**src/rtl/int_issue_queue.sv**
```systemverilog
// Age-ordered integer/branch reservation queue: dispatch, CDB wakeup, oldest-ready
// select through a single-cycle ALU, and issue with in-place compaction.
module int_issue_queue #(
  parameter int DEPTH  = 4,
  parameter int DATA_W = 32
) (
  input  logic              clock,
  input  logic              nreset,
  input  logic              flush_valid,
  input  logic              disp_valid,
  input  logic [2:0]        disp_opcode,
  input  logic [4:0]        disp_tag,
  input  logic              disp_rs_valid,
  input  logic [DATA_W-1:0] disp_rs_data,
  input  logic [4:0]        disp_rs_tag,
  input  logic              disp_rt_valid,
  input  logic [DATA_W-1:0] disp_rt_data,
  input  logic [4:0]        disp_rt_tag,
  output logic              disp_full,
  input  logic              cdb_valid,
  input  logic [4:0]        cdb_tag,
  input  logic [DATA_W-1:0] cdb_data,
  output logic              int_ready,
  output logic [DATA_W-1:0] int_dout,
  output logic [4:0]        int_tag,
  output logic              int_branch,
  output logic              int_branch_taken,
  input  logic              int_issue
);

  localparam int CW = $clog2(DEPTH + 1);
  localparam int IW = $clog2(DEPTH);

  localparam logic [2:0] OP_ADD = 3'd0, OP_SUB = 3'd1, OP_AND = 3'd2, OP_OR  = 3'd3,
                         OP_XOR = 3'd4, OP_SLT = 3'd5, OP_BEQ = 3'd6, OP_BNE = 3'd7;

  function automatic logic [DATA_W-1:0] alu_result(input logic [2:0] op,
                                                   input logic signed [DATA_W-1:0] a,
                                                   input logic signed [DATA_W-1:0] b);
    case (op)
      OP_ADD:  return a + b;
      OP_SUB:  return a - b;
      OP_AND:  return a & b;
      OP_OR:   return a | b;
      OP_XOR:  return a ^ b;
      OP_SLT:  return DATA_W'(a < b);
      default: return '0;
    endcase
  endfunction

  function automatic logic branch_taken(input logic [2:0] op,
                                        input logic [DATA_W-1:0] a,
                                        input logic [DATA_W-1:0] b);
    case (op)
      OP_BEQ:  return a == b;
      OP_BNE:  return a != b;
      default: return 1'b0;
    endcase
  endfunction

  logic [DEPTH-1:0]  busy, n_busy;
  logic [CW-1:0]     count, n_count;
  logic [2:0]        opcode   [DEPTH], n_opcode   [DEPTH];
  logic [4:0]        tag      [DEPTH], n_tag      [DEPTH];
  logic              rs_valid [DEPTH], n_rs_valid [DEPTH], w_rs_valid [DEPTH];
  logic [DATA_W-1:0] rs_data  [DEPTH], n_rs_data  [DEPTH], w_rs_data  [DEPTH];
  logic [4:0]        rs_tag   [DEPTH], n_rs_tag   [DEPTH];
  logic              rt_valid [DEPTH], n_rt_valid [DEPTH], w_rt_valid [DEPTH];
  logic [DATA_W-1:0] rt_data  [DEPTH], n_rt_data  [DEPTH], w_rt_data  [DEPTH];
  logic [4:0]        rt_tag   [DEPTH], n_rt_tag   [DEPTH];

  logic          sel_found;
  logic [IW-1:0] sel_idx;
  logic          do_issue, do_disp;
  logic [IW-1:0] wr_idx;

  assign disp_full = (count == CW'(DEPTH));
  assign do_issue  = int_issue && sel_found;
  assign do_disp   = disp_valid && !disp_full;

  // Select: oldest busy entry with both operands present
  always_comb begin
    sel_found = 1'b0;
    sel_idx   = '0;
    for (int i = 0; i < DEPTH; i++) begin
      if (!sel_found && busy[i] && rs_valid[i] && rt_valid[i]) begin
        sel_found = 1'b1;
        sel_idx   = IW'(i);
      end
    end
  end

  always_comb begin
    int_ready        = sel_found;
    int_dout         = '0;
    int_tag          = '0;
    int_branch       = 1'b0;
    int_branch_taken = 1'b0;
    if (sel_found) begin
      int_dout         = alu_result(opcode[sel_idx], rs_data[sel_idx], rt_data[sel_idx]);
      int_tag          = tag[sel_idx];
      int_branch       = (opcode[sel_idx] == OP_BEQ) || (opcode[sel_idx] == OP_BNE);
      int_branch_taken = branch_taken(opcode[sel_idx], rs_data[sel_idx], rt_data[sel_idx]);
    end
  end

  // Wakeup: waiting operands capture a matching CDB broadcast
  always_comb begin
    for (int i = 0; i < DEPTH; i++) begin
      w_rs_valid[i] = rs_valid[i];
      w_rs_data[i]  = rs_data[i];
      w_rt_valid[i] = rt_valid[i];
      w_rt_data[i]  = rt_data[i];
      if (!rs_valid[i] && cdb_valid && rs_tag[i] == cdb_tag) begin
        w_rs_valid[i] = 1'b1;
        w_rs_data[i]  = cdb_data;
      end
      if (!rt_valid[i] && cdb_valid && rt_tag[i] == cdb_tag) begin
        w_rt_valid[i] = 1'b1;
        w_rt_data[i]  = cdb_data;
      end
    end
  end

  // Compaction over the issued slot, then dispatch lands after the youngest entry
  always_comb begin
    n_busy  = busy;
    n_count = count;
    wr_idx  = count[IW-1:0] - IW'(do_issue);
    for (int i = 0; i < DEPTH; i++) begin
      int j;
      j = (do_issue && i >= int'(sel_idx)) ? i + 1 : i;
      n_opcode[i]   = opcode[i];
      n_tag[i]      = tag[i];
      n_rs_valid[i] = w_rs_valid[i];
      n_rs_data[i]  = w_rs_data[i];
      n_rs_tag[i]   = rs_tag[i];
      n_rt_valid[i] = w_rt_valid[i];
      n_rt_data[i]  = w_rt_data[i];
      n_rt_tag[i]   = rt_tag[i];
      if (j < DEPTH) begin
        n_busy[i]     = busy[j];
        n_opcode[i]   = opcode[j];
        n_tag[i]      = tag[j];
        n_rs_valid[i] = w_rs_valid[j];
        n_rs_data[i]  = w_rs_data[j];
        n_rs_tag[i]   = rs_tag[j];
        n_rt_valid[i] = w_rt_valid[j];
        n_rt_data[i]  = w_rt_data[j];
        n_rt_tag[i]   = rt_tag[j];
      end else begin
        n_busy[i] = 1'b0;
      end
    end
    if (do_disp) begin
      n_busy[wr_idx]     = 1'b1;
      n_opcode[wr_idx]   = disp_opcode;
      n_tag[wr_idx]      = disp_tag;
      n_rs_valid[wr_idx] = disp_rs_valid || (cdb_valid && disp_rs_tag == cdb_tag);
      n_rs_data[wr_idx]  = disp_rs_valid ? disp_rs_data : cdb_data;
      n_rs_tag[wr_idx]   = disp_rs_tag;
      n_rt_valid[wr_idx] = disp_rt_valid || (cdb_valid && disp_rt_tag == cdb_tag);
      n_rt_data[wr_idx]  = disp_rt_valid ? disp_rt_data : cdb_data;
      n_rt_tag[wr_idx]   = disp_rt_tag;
    end
    if (do_disp && !do_issue)
      n_count = count + CW'(1);
    else if (!do_disp && do_issue)
      n_count = count - CW'(1);
  end

  always_ff @(posedge clock or negedge nreset) begin
    if (!nreset) begin
      busy  <= '0;
      count <= '0;
    end else if (flush_valid) begin
      busy  <= '0;
      count <= '0;
    end else begin
      busy  <= n_busy;
      count <= n_count;
    end
  end

  // Payload is only observed through busy, so it carries no reset
  always_ff @(posedge clock) begin
    opcode   <= n_opcode;
    tag      <= n_tag;
    rs_valid <= n_rs_valid;
    rs_data  <= n_rs_data;
    rs_tag   <= n_rs_tag;
    rt_valid <= n_rt_valid;
    rt_data  <= n_rt_data;
    rt_tag   <= n_rt_tag;
  end

endmodule

```
**config.mk**
```make
export PLATFORM = ihp-sg13g2
export DESIGN_NAME = int_issue_queue
export DESIGN_NICKNAME = d
export VERILOG_FILES = /design/src/rtl/int_issue_queue.sv
export SDC_FILE = /design/constraint.sdc
export NUM_CORES = 1
export LEC_CHECK = 0
export ABC_AREA = 0
export BUFFER_PORTS_ARGS = -buffer_cell sg13g2_buf_2
export CAP_MARGIN = 20
export CORE_ASPECT_RATIO = 0.9
export CORE_MARGIN = 25
export CORE_UTILIZATION = 40
export CTS_BUF_LIST = sg13g2_buf_16
export DETAILED_ROUTE_END_ITERATION = 10
export GPL_TIMING_DRIVEN = 0
export PLACE_DENSITY = 0.56
export SYNTH_ARGS = -nofsm -noshare
export SYNTH_HDL_FRONTEND = slang
export SYNTH_SLANG_ARGS = --single-unit
```
**constraint.sdc**
```tcl
create_clock -name clock -period 4.2 [get_ports clock]
set_input_delay 0.84 -clock clock [delete_from_list [all_inputs] [get_ports clock]]
set_output_delay 0.84 -clock clock [all_outputs]
set_load 0.01 [all_outputs]
```
# == Word-level counts from Yosys, hierarchy flattened ==
# Cells that the tools add are included.
# op_classes
n_eq_ne,20
n_div,0
n_bitwise,10
n_mul,0
n_lt_le_gt_ge,21
n_shift,0
n_reduce_logical,57
n_addsub,5
mux,222
# ops
cell,n
two-way mux 32 bit,40
binary-select mux 32 bit (select 2 bit),10
bitwise mux 128 bit,2
two-way mux 128 bit,2
two-way mux 5 bit,40
case mux 32 bit (6 select lines),1
binary-select mux 5 bit (select 2 bit),13
>= comparator 32 x 3 -> 1 bit (second input constant),4
demux 32 bit (select 2 bit),1
NOT 2 -> 32 bit,2
bitwise mux 20 bit,3
two-way mux 20 bit,3
two-way mux 3 bit,19
two-way mux 1 bit,55
== test 5 bit,10
logical AND 1 bit,38
adder 32 bit,1
AND 32 bit,1
== test 32 bit,1
< comparator 32 bit,1
!= test 32 bit,1
NOT 1 -> 32 bit,1
NOT 3 -> 32 bit,1
bitwise OR 32 bit,1
33 further kinds,84
# word_totals
in_bits,127
out_inout_bits,41
word_cells,369
rom_bits,0
mem_count,0
register_bits,343
mem_bits_rw,0
latch_bits,0

# == Depth between registers and ports, before layout ==
# Gate-level depths: netlist (run 1).
# depth
depth_word,28
mapped_depth,26
ltp_nobuf,17

# == Least setup slack after synthesis (run 1) ==
# No wires, ideal clock.
# synth_path
path_kind,register to output
start,register rs_valid[1] (netlist bit)
end,output int_dout[29]
setup_slack_ns,0.689
stages_incl_launch_ff,26
required_time_ns,3.360
arrival_time_ns,2.671
path_buffers,9
cell_sequence,dfrbpq_1 > buf_8 > and3_2 > buf_8 > o21ai_1 > buf_2 > and2_1 > buf_2 > buf_8 > mux4_1 > buf_2 > a21o_1 > a221oi_1 > or3_1 > buf_2 > nand2_1 > a21o_1 > buf_4 > o21ai_1 > buf_4 > nand4_1 > nand4_1 > nand3_1 > o21ai_1 > mux2_1 > o21ai_1
# synth_via
elab_chain_cells,15
elab_cells_between_ends,33
classes_between,add/sub (2); eq/ne (5); mux (15); bitwise (4); reduce/logical (7)
# synth_rtl
item,line_no,rtl
start: declaration,65,"logic rs_valid [DEPTH], n_rs_valid [DEPTH], w_rs_valid [DEPTH];"
start signal: assignment,189,rs_valid <= n_rs_valid;
logical AND 1 bit * (2 in series),86,if (!sel_found && busy[i] && rs_valid[i] && rt_valid[i]) begin
two-way mux 1 bit,86,
zero test 1 bit,86,
logical AND 1 bit (3 in series),86,
two-way mux 2 bit,86,
NOT 2 -> 3 bit (implied by the code),100,"int_dout = alu_result(opcode[sel_idx], rs_data[sel_idx], rt_data[sel_idx]);"
binary-select mux 32 bit (select 2 bit) / binary-select mux 3 bit (select 2 bit) (equally long branches),100,
two-way mux 32 bit (implied by the code) / two-way mux 3 bit (equally long branches) (2 in series),100,
subtractor 32 bit (tied with other cells),42,OP_SUB: return a - b;
case mux 32 bit (6 select lines),40,case (op)
two-way mux 32 bit *,99,if (sel_found) begin
end: declaration,24,"output logic [DATA_W-1:0] int_dout,"
# Every way passes the cells marked *; elsewhere a longest branch is shown, timed or not. The select of a mux whose other input is x is not followed.

# == Final worst setup path (run 1) ==
# Ends and elaborated chain as after synthesis.

==> run summary, run 1 <==
Synth Flop Type: dfrbpq_1
Initial antenna violation count: 0
Grt ovf: 0
Power density of the placed cells: 366 mW/mm^2
IO Port Bufs: 118
Cell Int Power: 13.5 mW
Setup violations, final: 33
Starting Density: 40.5%
CTS sink count: 343
Layout Cells excl Fill: 4342
Synth warnings: 1
Register area share after synthesis: 35.9%
Die height: 374 um
Vias in the first global route: 28200
Final count of pins violating max slew: 0
Highest Clock Rate: 0.214 GHz
Combinational share of power: 52.2%
CTS tree: done
Worst Skew: 0.0103 ns
Final instance area: 0.0595 mm^2
Worst path required time: 3.36 ns
Switching pwr: 8.19 mW
Post-DRT Antenna Nets: 0
First-pass GRT wire length: 246 mm
RR Endpoint: rs_data[19]$_DFF_P_
Post-synthesis mux area share: 5.74%
Root buf cell: buf_16
Register area: 0.0168 mm^2
Tot Pwr: 21.7 mW
Final WL: 179 mm
Worst min-delay path startpoint: rt_data[122]$_DFF_P_
Io pins: 168
Post-synthesis compound-gate area fraction: 22.6%
Longest Clk Path Bufs: 3
Largest family of logic cells by synthesized area: compound AO/OA/AOI/OAI gates
Sum Neg Setup Slack: -7.35 ns
Max FO, Critical Path: 5
Multi-input gate area: 0.0254 mm^2
Site Rows: 85
VDD IR-drop max: 16.6 mV
Critical Path Start Type: register
Failing checks: negative setup slack
RSZ-0062 raised after global routing: true
CP Capture Type: output port
Slew @ Worst Pin: 0.553 ns
Cell leakage power: 3860 nW
FF-to-FF Start: busy[1]$_DFF_PN0_
Period utilization: 111%
Detail Placement HPWL: 143 mm
Worst Path Arrival: 3.83 ns
XOR/XNOR share of the synthesized area: 3.29%
Syn_area_per_cell: 14.0 um^2
Full die area: 0.154 mm^2
Hold Crit Class: register to register
Cts bufs inserted: 52
Placement Cell Area: 0.0518 mm^2
All-Layer GR Usage: 14.8%
Status: finished, violations left
Critical path class: register to output port
Drt first pass iters: 5
Commonest cells after routing, fill and taps aside: 664 x buf_1, 435 x o21ai_1, 336 x tiehi
Clock power share: 14.1%
Layout Nets: 4464
FF-to-FF path depth: 24
Avg WL per Cell: 41.2 um
Post-Syn Area: 0.0468 mm^2
Post-CTS Hold Buffers: 0
Syn-to-layout area delta: 27.2%
Post-Syn Instances: 3347
Final hold violations: 0
Final Core Density: 51.5%
Slew headroom: 78.0%
R2r setup slk: 0.28 ns
Switching part of the total power: 37.7%
Vias per cell: 6.86
CTS clock-pin slew for the worst setup and hold paths: 0.03 ns
# fillers: 6899
Vias: 29800
Hold slack: 0.309 ns
Chip Width: 410 um
Worst Setup SP: rs_valid[1]$_DFF_P_
Max-fanout violation count: 0
Pre-CTS WS: -3.46 ns
Critical Path Sink: int_dout[29]
Final GP Congestion: 0.524
Number of max-cap violations: 0
Tap cell count: 0
Largest net degree at the start of global routing: 9
Fin crit period: 4.67 ns
Share of layout cells above drive strength 1: 12.6%
Count of different cell masters after synthesis: 40
Flops & latches, synth: 343
Simple-Gate Fraction of Synth Area: 22.0%
Cell count after placement: 4017
Worst-Skew Late Latency: 0.30 ns
Commonest non-fill, non-tap cell in the layout: buf_1
Final WS setup: -0.473 ns
Seq pwr share: 33.7%
1st-iter DRT viols: 3050
Core area: 0.116 mm^2
H-tree depth: 3
DRC violations left: 0
synthesized netlist by cell type, types with 21 or more instances:
cell type | n | area, um^2
xor2_1 | 41 | 595
a21o_1 | 39 | 495
a21oi_1 | 184 | 1670
nor2b_1 | 24 | 218
mux2_1 | 47 | 853
buf_8 | 22 | 519
nand2_1 | 311 | 2260
dfrbpq_1 | 343 | 16800
mux4_1 | 48 | 1830
nand3_1 | 115 | 1040
a22oi_1 | 172 | 1870
a221oi_1 | 173 | 2510
buf_4 | 21 | 305
buf_1 | 328 | 2380
and2_1 | 87 | 789
or2_1 | 81 | 735
nor3_1 | 53 | 481
xnor2_1 | 65 | 943
nand2b_1 | 136 | 1230
buf_2 | 50 | 454
nor2_1 | 291 | 2110
nand4_1 | 28 | 305
o21ai_1 | 435 | 3950
inv_1 | 152 | 827
how the worst min path moves through the flow:
| stage | to | depth (start not counted) |
|---|---|---|
| finish | rt_data[122]$_DFF_P_ | 2 |
| global placement | rt_data[110]$_DFF_P_ | 2 |
| floorplan | rs_data[97]$_DFF_P_ | 2 |
| global route | rt_data[122]$_DFF_P_ | 2 |
| CTS | rt_data[110]$_DFF_P_ | 2 |
| detailed placement | rt_data[110]$_DFF_P_ | 2 |
what timing repair did:
| item | in CTS | in global routing |
|---|---|---|
| endpoints found under the hold margin | 0 | 0 |
| resized for setup | 375 | 58 |
| setup endpoints to repair | 172 | 34 |
| pin swaps | 160 | 105 |
| setup buffers | 263 | 68 |
sequential cells by signal, summed over array words and instances (netlist names):
register / count
rt_data: 128
tag: 20
rt_valid: 4
opcode: 12
rt_tag: 20
rs_data: 128
busy: 4
count: 3
rs_valid: 4
rs_tag: 20
worst max-delay path, stage by stage (launching register included):
cell and delay, ns:
dfrbpq_2 0.21, and3_2 0.19, buf_1 0.08, o21ai_1 0.10, buf_2 0.14, buf_2 0.09
buf_8 0.07, buf_4 0.08, a221oi_1 0.22, or3_1 0.18, buf_8 0.09, xnor2_1 0.13
or2_1 0.14, nand2_2 0.05, a221oi_1 0.20, nor4_1 0.11, o21ai_1 0.08, buf_4 0.14
nand4_1 0.16, nand4_1 0.10, nand3_1 0.15, o21ai_1 0.22, mux2_1 0.21, o21ai_1 0.22
buf_2 0.16
power by group through the flow:
stage / registers, mW / logic (mW) / clock network, mW
3_5_place_dp: 7.32 / 9.18 / 0
6_report: 7.32 / 11.4 / 3.07
4_1_cts: 7.29 / 10.8 / 3.04
5_1_grt: 7.43 / 12.2 / 3.15
3_3_place_gp: 7.30 / 8.83 / 0
2_1_floorplan: 7.02 / 6.34 / 0
kinds of logic (layout without fill, tap and decap cells):
family | Yosys count | in the layout
buffers and inverters | 582 | 1241
other | 1 | 337
xor gates and xnor gates | 106 | 106
DFF | 343 | 343
and+or+nand+nor | 1213 | 1213
AOI/OAI and AO/OA | 1007 | 1007
muxes | 95 | 95
metal layers:
layer	share of wire, %	GRT usage, %	wire length (um)
Metal3	45	24.1	80700
Metal2	44	34.2	78500
Metal4	10	1.67	18600
Metal5	0.67	0.180	1190
cell type report:
cell class / count / area share, %
clock buffer: 57 / 4.35
timing repair buffer: 627 / 11.8
clock inverter: 1 / 0.00915
multi-input combinational: 2421 / 42.7
inverter: 152 / 1.40
buffer: 404 / 7.38
tie: 336 / 4.10
sequential: 343 / 28.3
antenna: 1 / 0.00915
No activity file was read; power rests on OpenSTA's default activity.
==> inputs of run 2 (changes only) <==
ABC_AREA = 1   (was 0)
==> run 2 against run 1 <==
Compared with the run above:
- the run still ends with negative setup slack unresolved
- total power shrank 1.7%
- worst hold slack worse by 0.0047 ns
- die area shrank 0.45%
- synthesized cell count up 15%
- first-iteration DRC count grew 2.7%
- fmax fell by 6.0%
- wire length is 14% higher
- sequential power decreased by 1%
- highest routed layer unchanged
==> run summary, run 2 <==
Switching part of the total power: 40.1%
DRC violations left: 0
Period utilization: 118%
Syn-to-layout area delta: 26.6%
Count of different cell masters after synthesis: 36
Worst Skew: 0.00798 ns
Die height: 374 um
Biggest regs: rs_data x128, rt_data x128
Final WL: 203 mm
Number of max-cap violations: 0
RR Endpoint: rs_data[116]$_DFF_P_
CTS sink count: 343
Commonest cells after routing, fill and taps aside: 637 x nand2_1, 592 x buf_1, 538 x a21oi_1
Sum Neg Setup Slack: -19.57 ns
Combinational share of power: 51.5%
Cell count after placement: 4560
Clock power share: 14.6%
Post-DRT Antenna Nets: 0
Final GP Congestion: 0.551
Post-CTS Hold Buffers: 0
Highest Clock Rate: 0.201 GHz
Vias per cell: 6.61
Syn_area_per_cell: 12.1 um^2
VDD IR-drop max: 21.6 mV
Final count of pins violating max slew: 0
Final hold violations: 0
Status: finished, violations left
Tap cell count: 0
Largest net degree at the start of global routing: 9
Commonest non-fill, non-tap cell in the layout: nand2_1
Biggest cell delay along the critical path: 0.31 ns
Vias: 31700
Full die area: 0.153 mm^2
Synth top cells by count: 663 x nand2_1, 583 x a21oi_1, 523 x o21ai_1
Worst path required time: 3.36 ns
Switching pwr: 8.56 mW
Worst Path Arrival: 4.13 ns
IO Port Bufs: 132
All-Layer GR Usage: 16.8%
Antenna diodes: 0
Hold slack: 0.304 ns
CP Capture Type: output port
Synth warnings: 1
Top-count cell post-synth: nand2_1
Io pins: 168
Cell taking the most area after synthesis: dfrbpq_1
Register area share after synthesis: 36.1%
FF-to-FF Start: busy[2]$_DFF_PN0_
Post-Syn Instances: 3834
Slew @ Worst Pin: 0.576 ns
Worst path slowest cell: nand4_1
Critical Path Start Type: register
Grt ovf: 0
Synth Flop Type: dfrbpq_1
Hold Crit Class: register to register
Synth top area share: 36.1%
Setup violations, final: 33
Layout Nets: 4912
Detail Placement HPWL: 163 mm
Top cell by count, worst path: buf_16
1st-iter DRT viols: 3131
Hold Path Sink: rt_tag[17]$_DFF_P_
CTS tree: done
Post-Syn Area: 0.0465 mm^2
Seq pwr share: 33.9%
CTS clock-pin slew for the worst setup and hold paths: 0.03 ns
Largest cells by area after synthesis: dfrbpq_1 36%, a21oi_1 11%, nand2_1 10%, o21ai_1 10%, nor2_1 6.4%
Worst min-delay path startpoint: rt_tag[17]$_DFF_P_
Hold Path Depth: 2
Failing checks: negative setup slack
RSZ-0062 raised after global routing: true
Critical path class: register to output port
Power density of the placed cells: 363 mW/mm^2
Initial antenna violation count: 0
Share of layout cells above drive strength 1: 13.3%
Layout Cells excl Fill: 4789
Pre-CTS WS: -3.99 ns
Top Family by Delay on Critical Path: buffers and inverters
Tot Pwr: 21.4 mW
Drt first pass iters: 5
Avg WL per Cell: 42.4 um
Root buf cell: buf_16
Placement Cell Area: 0.0520 mm^2
Core area: 0.115 mm^2
Cell leakage power: 3820 nW
Vias in the first global route: 29100
Max-fanout violation count: 0
Flops & latches, synth: 343
Slew headroom: 77.0%
Max FO, Critical Path: 4
Final instance area: 0.0589 mm^2
Site Rows: 85
Fin crit period: 4.97 ns
Cts bufs inserted: 52
Starting Density: 40.4%
FF-to-FF path depth: 21
Worst-Skew Late Latency: 0.30 ns
# fillers: 7137
Cell Int Power: 12.8 mW
Chip Width: 409 um
WP buf/inv: 30
First-pass GRT wire length: 268 mm
Final Core Density: 51.1%
R2r setup slk: 0.33 ns
Longest Clk Path Bufs: 3
H-tree depth: 3
Final WS setup: -0.769 ns
## run 2: changes by cell type after synthesis, sizes merged, moves of 84 or more
cell / change
a21oi: +397
nand2: +424
a22oi: -89
nand2b: -112
inv: +196
a221oi: -154
and2: -84
buf: -92
o21ai: +88
nor2: +125
## run 2: power groups by stage
stage	Sequential [mW]	Clock (mW)	Combinational [mW]
after floorplan	7.04	0	5.85
after global placement	7.22	0	8.46
after detailed placement	7.23	0	8.93
after CTS	7.21	3.06	10.3
after global routing	7.32	3.19	11.8
final	7.24	3.11	11.0
## run 2: cells by family (layout without fill, tap and decap cells)
family / count (synthesis) / count (layout) / synth area share, %
AND/OR/NAND/NOR: 1470 / 1470 / 25.1
AO/OA/AOI/OAI: 1281 / 1281 / 26.1
buffers and inverters: 686 / 1306 / 10.9
flip-flops: 343 / 343 / 36.1
XOR/XNOR: 43 / 43 / 1.34
multiplexers: 10 / 10 / 0.390
other: 1 / 336 / 0.0156
## run 2: layout make-up
class / instances / area, um^2 / area share [%]
timing repair buffer: 565 / 6170 / 10.5
clock inverter: 1 / 5.44 / 0.00924
sequential: 343 / 16800 / 28.6
inverter: 348 / 2060 / 3.50
buffer: 335 / 3600 / 6.11
clock buffer: 57 / 2590 / 4.39
tie: 336 / 2440 / 4.14
multi-input combinational: 2804 / 25200 / 42.8
## run 2: worst max-delay path by stage
| stage | startpoint | endpoint | cells past startpoint |
|---|---|---|---|
| after floorplan | busy[3]$_DFF_PN0_ | int_dout[30] | 43 |
| after global placement | rt_valid[2]$_DFF_P_ | int_dout[20] | 24 |
| after detailed placement | busy[3]$_DFF_PN0_ | int_dout[20] | 45 |
| after CTS | busy[2]$_DFF_PN0_ | int_branch_taken | 43 |
| after global routing | busy[2]$_DFF_PN0_ | int_branch_taken | 43 |
| final | rt_valid[1]$_DFF_P_ | int_branch_taken | 43 |
## run 2: timing repair
action	4_1_cts	5_1_grt
resized for setup	334	93
endpoints found under the setup margin	39	39
pin swaps	86	66
hold endpoints to repair	0	0
setup buffers	142	49
## run 2: layer usage
metal	track usage, %	vias to the layer above	part of all wire, %	wire (um)
Metal1	-	14600	-	-
Metal2	33.7	14600	38	76900
Metal3	29.3	2252	47	96300
Metal4	3.15	306	12	23600
Metal5	1.35	-	3.2	6440
## run 2: worst register-to-register path: cells and delay by family (launching register included)
family	cells	stage delay [ns]
xor+xnor	1	0.16
simple gates	8	1.24
buf+inv	11	2.01
compound gates	1	0.12
flops	1	0.19
==> inputs of run 3 (changes only) <==
BUFFER_PORTS_ARGS = not set   (was -buffer_cell sg13g2_buf_2)
DONT_BUFFER_PORTS = 1   (was not set)
PLACE_DENSITY = 0.54   (was 0.56)
clock period = 5.2 ns   (was 4.2 ns; I/O delays follow)
==> run 3 against run 2 <==
Compared with the run above:
- the run now ends clean
- worst hold slack worse by 0.0028 ns
- die area unchanged
- setup slack better by 1.0 ns
- first-iteration DRC count up 5.6%
- design area down 2.2%
- combinational power down 18%
- sequential power down 19%
- wire length up 0.65%
- critical endpoint unchanged
- largest power group unchanged
==> run summary, run 3 (synthesized netlist as in run 2, its figures left out) <==
Status: finished, final reports clean
Longest Clk Path Bufs: 3
Vias per cell: 6.65
Initial antenna violation count: 0
Cell count after placement: 4427
Setup violations, final: 0
Avg WL per Cell: 42.8 um
1st-iter DRT viols: 3306
Vias in the first global route: 29200
Tap cell count: 0
Final instance area: 0.0576 mm^2
Worst Skew: 0.0100 ns
Share of layout cells above drive strength 1: 9.46%
Starting Density: 40.4%
Worst Path Arrival: 3.90 ns
Placement Cell Area: 0.0508 mm^2
Full die area: 0.153 mm^2
Die height: 374 um
Post-DRT Antenna Nets: 0
Period utilization: 94.9%
Cell leakage power: 3860 nW
All-Layer GR Usage: 17.0%
Io pins: 168
Grt ovf: 0
Switching pwr: 7.05 mW
Biggest regs: rs_data x128, rt_data x128
Largest net degree at the start of global routing: 11
Combinational share of power: 51.8%
Max FO, Critical Path: 8
Critical path class: register to output port
H-tree depth: 3
Slew headroom: 77.9%
Top cell by count, worst path: buf_8
Chip Width: 409 um
Slew @ Worst Pin: 0.555 ns
Layout Cells excl Fill: 4780
Layout Nets: 4903
Fin crit period: 4.94 ns
Detail Placement HPWL: 164 mm
Final WL: 205 mm
Biggest cell delay along the critical path: 0.28 ns
Site Rows: 85
Vias: 31800
Final count of pins violating max slew: 0
Hold Crit Class: register to register
Core area: 0.115 mm^2
CTS clock-pin slew for the worst setup and hold paths: 0.03 ns
First-pass GRT wire length: 271 mm
DRC violations left: 0
Cell Int Power: 10.3 mW
Commonest non-fill, non-tap cell in the layout: buf_1
CTS sink count: 343
Max-fanout violation count: 0
Clock power share: 14.4%
Antenna diodes: 0
Worst-Skew Late Latency: 0.30 ns
CTS tree: done
# fillers: 7203
Drt first pass iters: 6
IO Port Bufs: 0
Number of max-cap violations: 0
Worst path required time: 4.16 ns
Worst path slowest cell: nand4_1
Final Core Density: 50.0%
Highest Clock Rate: 0.203 GHz
Final hold violations: 0
Post-CTS Hold Buffers: 0
Syn-to-layout area delta: 23.9%
Final GP Congestion: 0.540
Critical Path Start Type: register
Cts bufs inserted: 52
VDD IR-drop max: 11.3 mV
Switching part of the total power: 40.6%
CP Capture Type: output port
Commonest cells after routing, fill and taps aside: 742 x buf_1, 635 x nand2_1, 536 x a21oi_1
Root buf cell: buf_16
Seq pwr share: 33.7%
Power density of the placed cells: 301 mW/mm^2
run 3: cell types whose count changed in the layout (fill, tap and decap cells not counted), sizes merged:
cell | before | now
buf | 957 | 948
run 3: through the flow:
stage | total power, mW | TNS (ns) | hold slack (ns) | worst slack, ns
floorplan | 10.4 | 0 | 0.277 | 1.38
global placement | 12.6 | 0 | 0.294 | 0.0494
detailed placement | 13.0 | -97.34 | 0.297 | -3.25
CTS | 16.8 | 0 | 0.304 | 0.00392
global route | 18.2 | -0.0233 | 0.316 | -0.0119
finish | 17.4 | 0 | 0.301 | 0.265
run 3: power by group through the flow:
stage               Combinational (mW)  Clock [mW]  Sequential [mW]
finish                            9.00        2.51             5.86
floorplan                         4.73           0             5.69
global route                      9.70        2.58             5.92
detailed placement                7.15           0             5.86
global placement                  6.78           0             5.85
CTS                               8.46        2.48             5.83
run 3: area by class of cell:
class | instances | area [um^2] | share of cell area, %
Multi-Input combinational cell | 2804 | 25100 | 43.6
Sequential cell | 343 | 16800 | 29.2
Timing Repair Buffer | 559 | 5310 | 9.22
Buffer | 332 | 3320 | 5.77
Clock buffer | 57 | 2590 | 4.49
Tie cell | 336 | 2440 | 4.23
Inverter | 348 | 2020 | 3.50
Clock inverter | 1 | 5.44 | 0.00945
run 3: path summary, 6_finish.rpt:
path | startpoint | endpoint | slack (ns) | cells after the start
min in group asynchronous | nreset | count[2]$_DFFE_PN0P_ | 0.84 | 0
hold / removal | tag[15]$_DFF_P_ | tag[15]$_DFF_P_ | 0.30 | 2
setup reg to reg | rt_valid[1]$_DFF_P_ | rs_data[126]$_DFF_P_ | 1.51 | 20
setup / recovery | busy[1]$_DFF_PN0_ | int_branch_taken | 0.26 | 31
hold reg to reg | tag[15]$_DFF_P_ | tag[15]$_DFF_P_ | 0.30 | 2
max in group asynchronous | nreset | busy[3]$_DFF_PN0_ | 4.34 | 0
run 3: metal layers:
metal / wire (um) / vias up / GRT usage, %
Metal4: 24800 / 283 / 2.78
Metal3: 97100 / 2400 / 29.7
Metal1: - / 14500 / -
Metal2: 76600 / 14600 / 34.6
Metal5: 6080 / - / 1.32
run 3: timing repair:
| action | in CTS | in global routing |
|---|---|---|
| pin swaps | 60 | 48 |
| gates resized for setup | 264 | 77 |
| endpoints found under the setup margin | 39 | 33 |
| setup buffers | 312 | 45 |
run 3: critical path, delay by kind of cell (launching register included):
family	cells	cell delay (ns)
AOI/OAI and AO/OA	3	0.35
xor gates and xnor gates	1	0.18
buffers and inverters	18	1.72
DFF	1	0.23
and+or+nand+nor	9	1.11
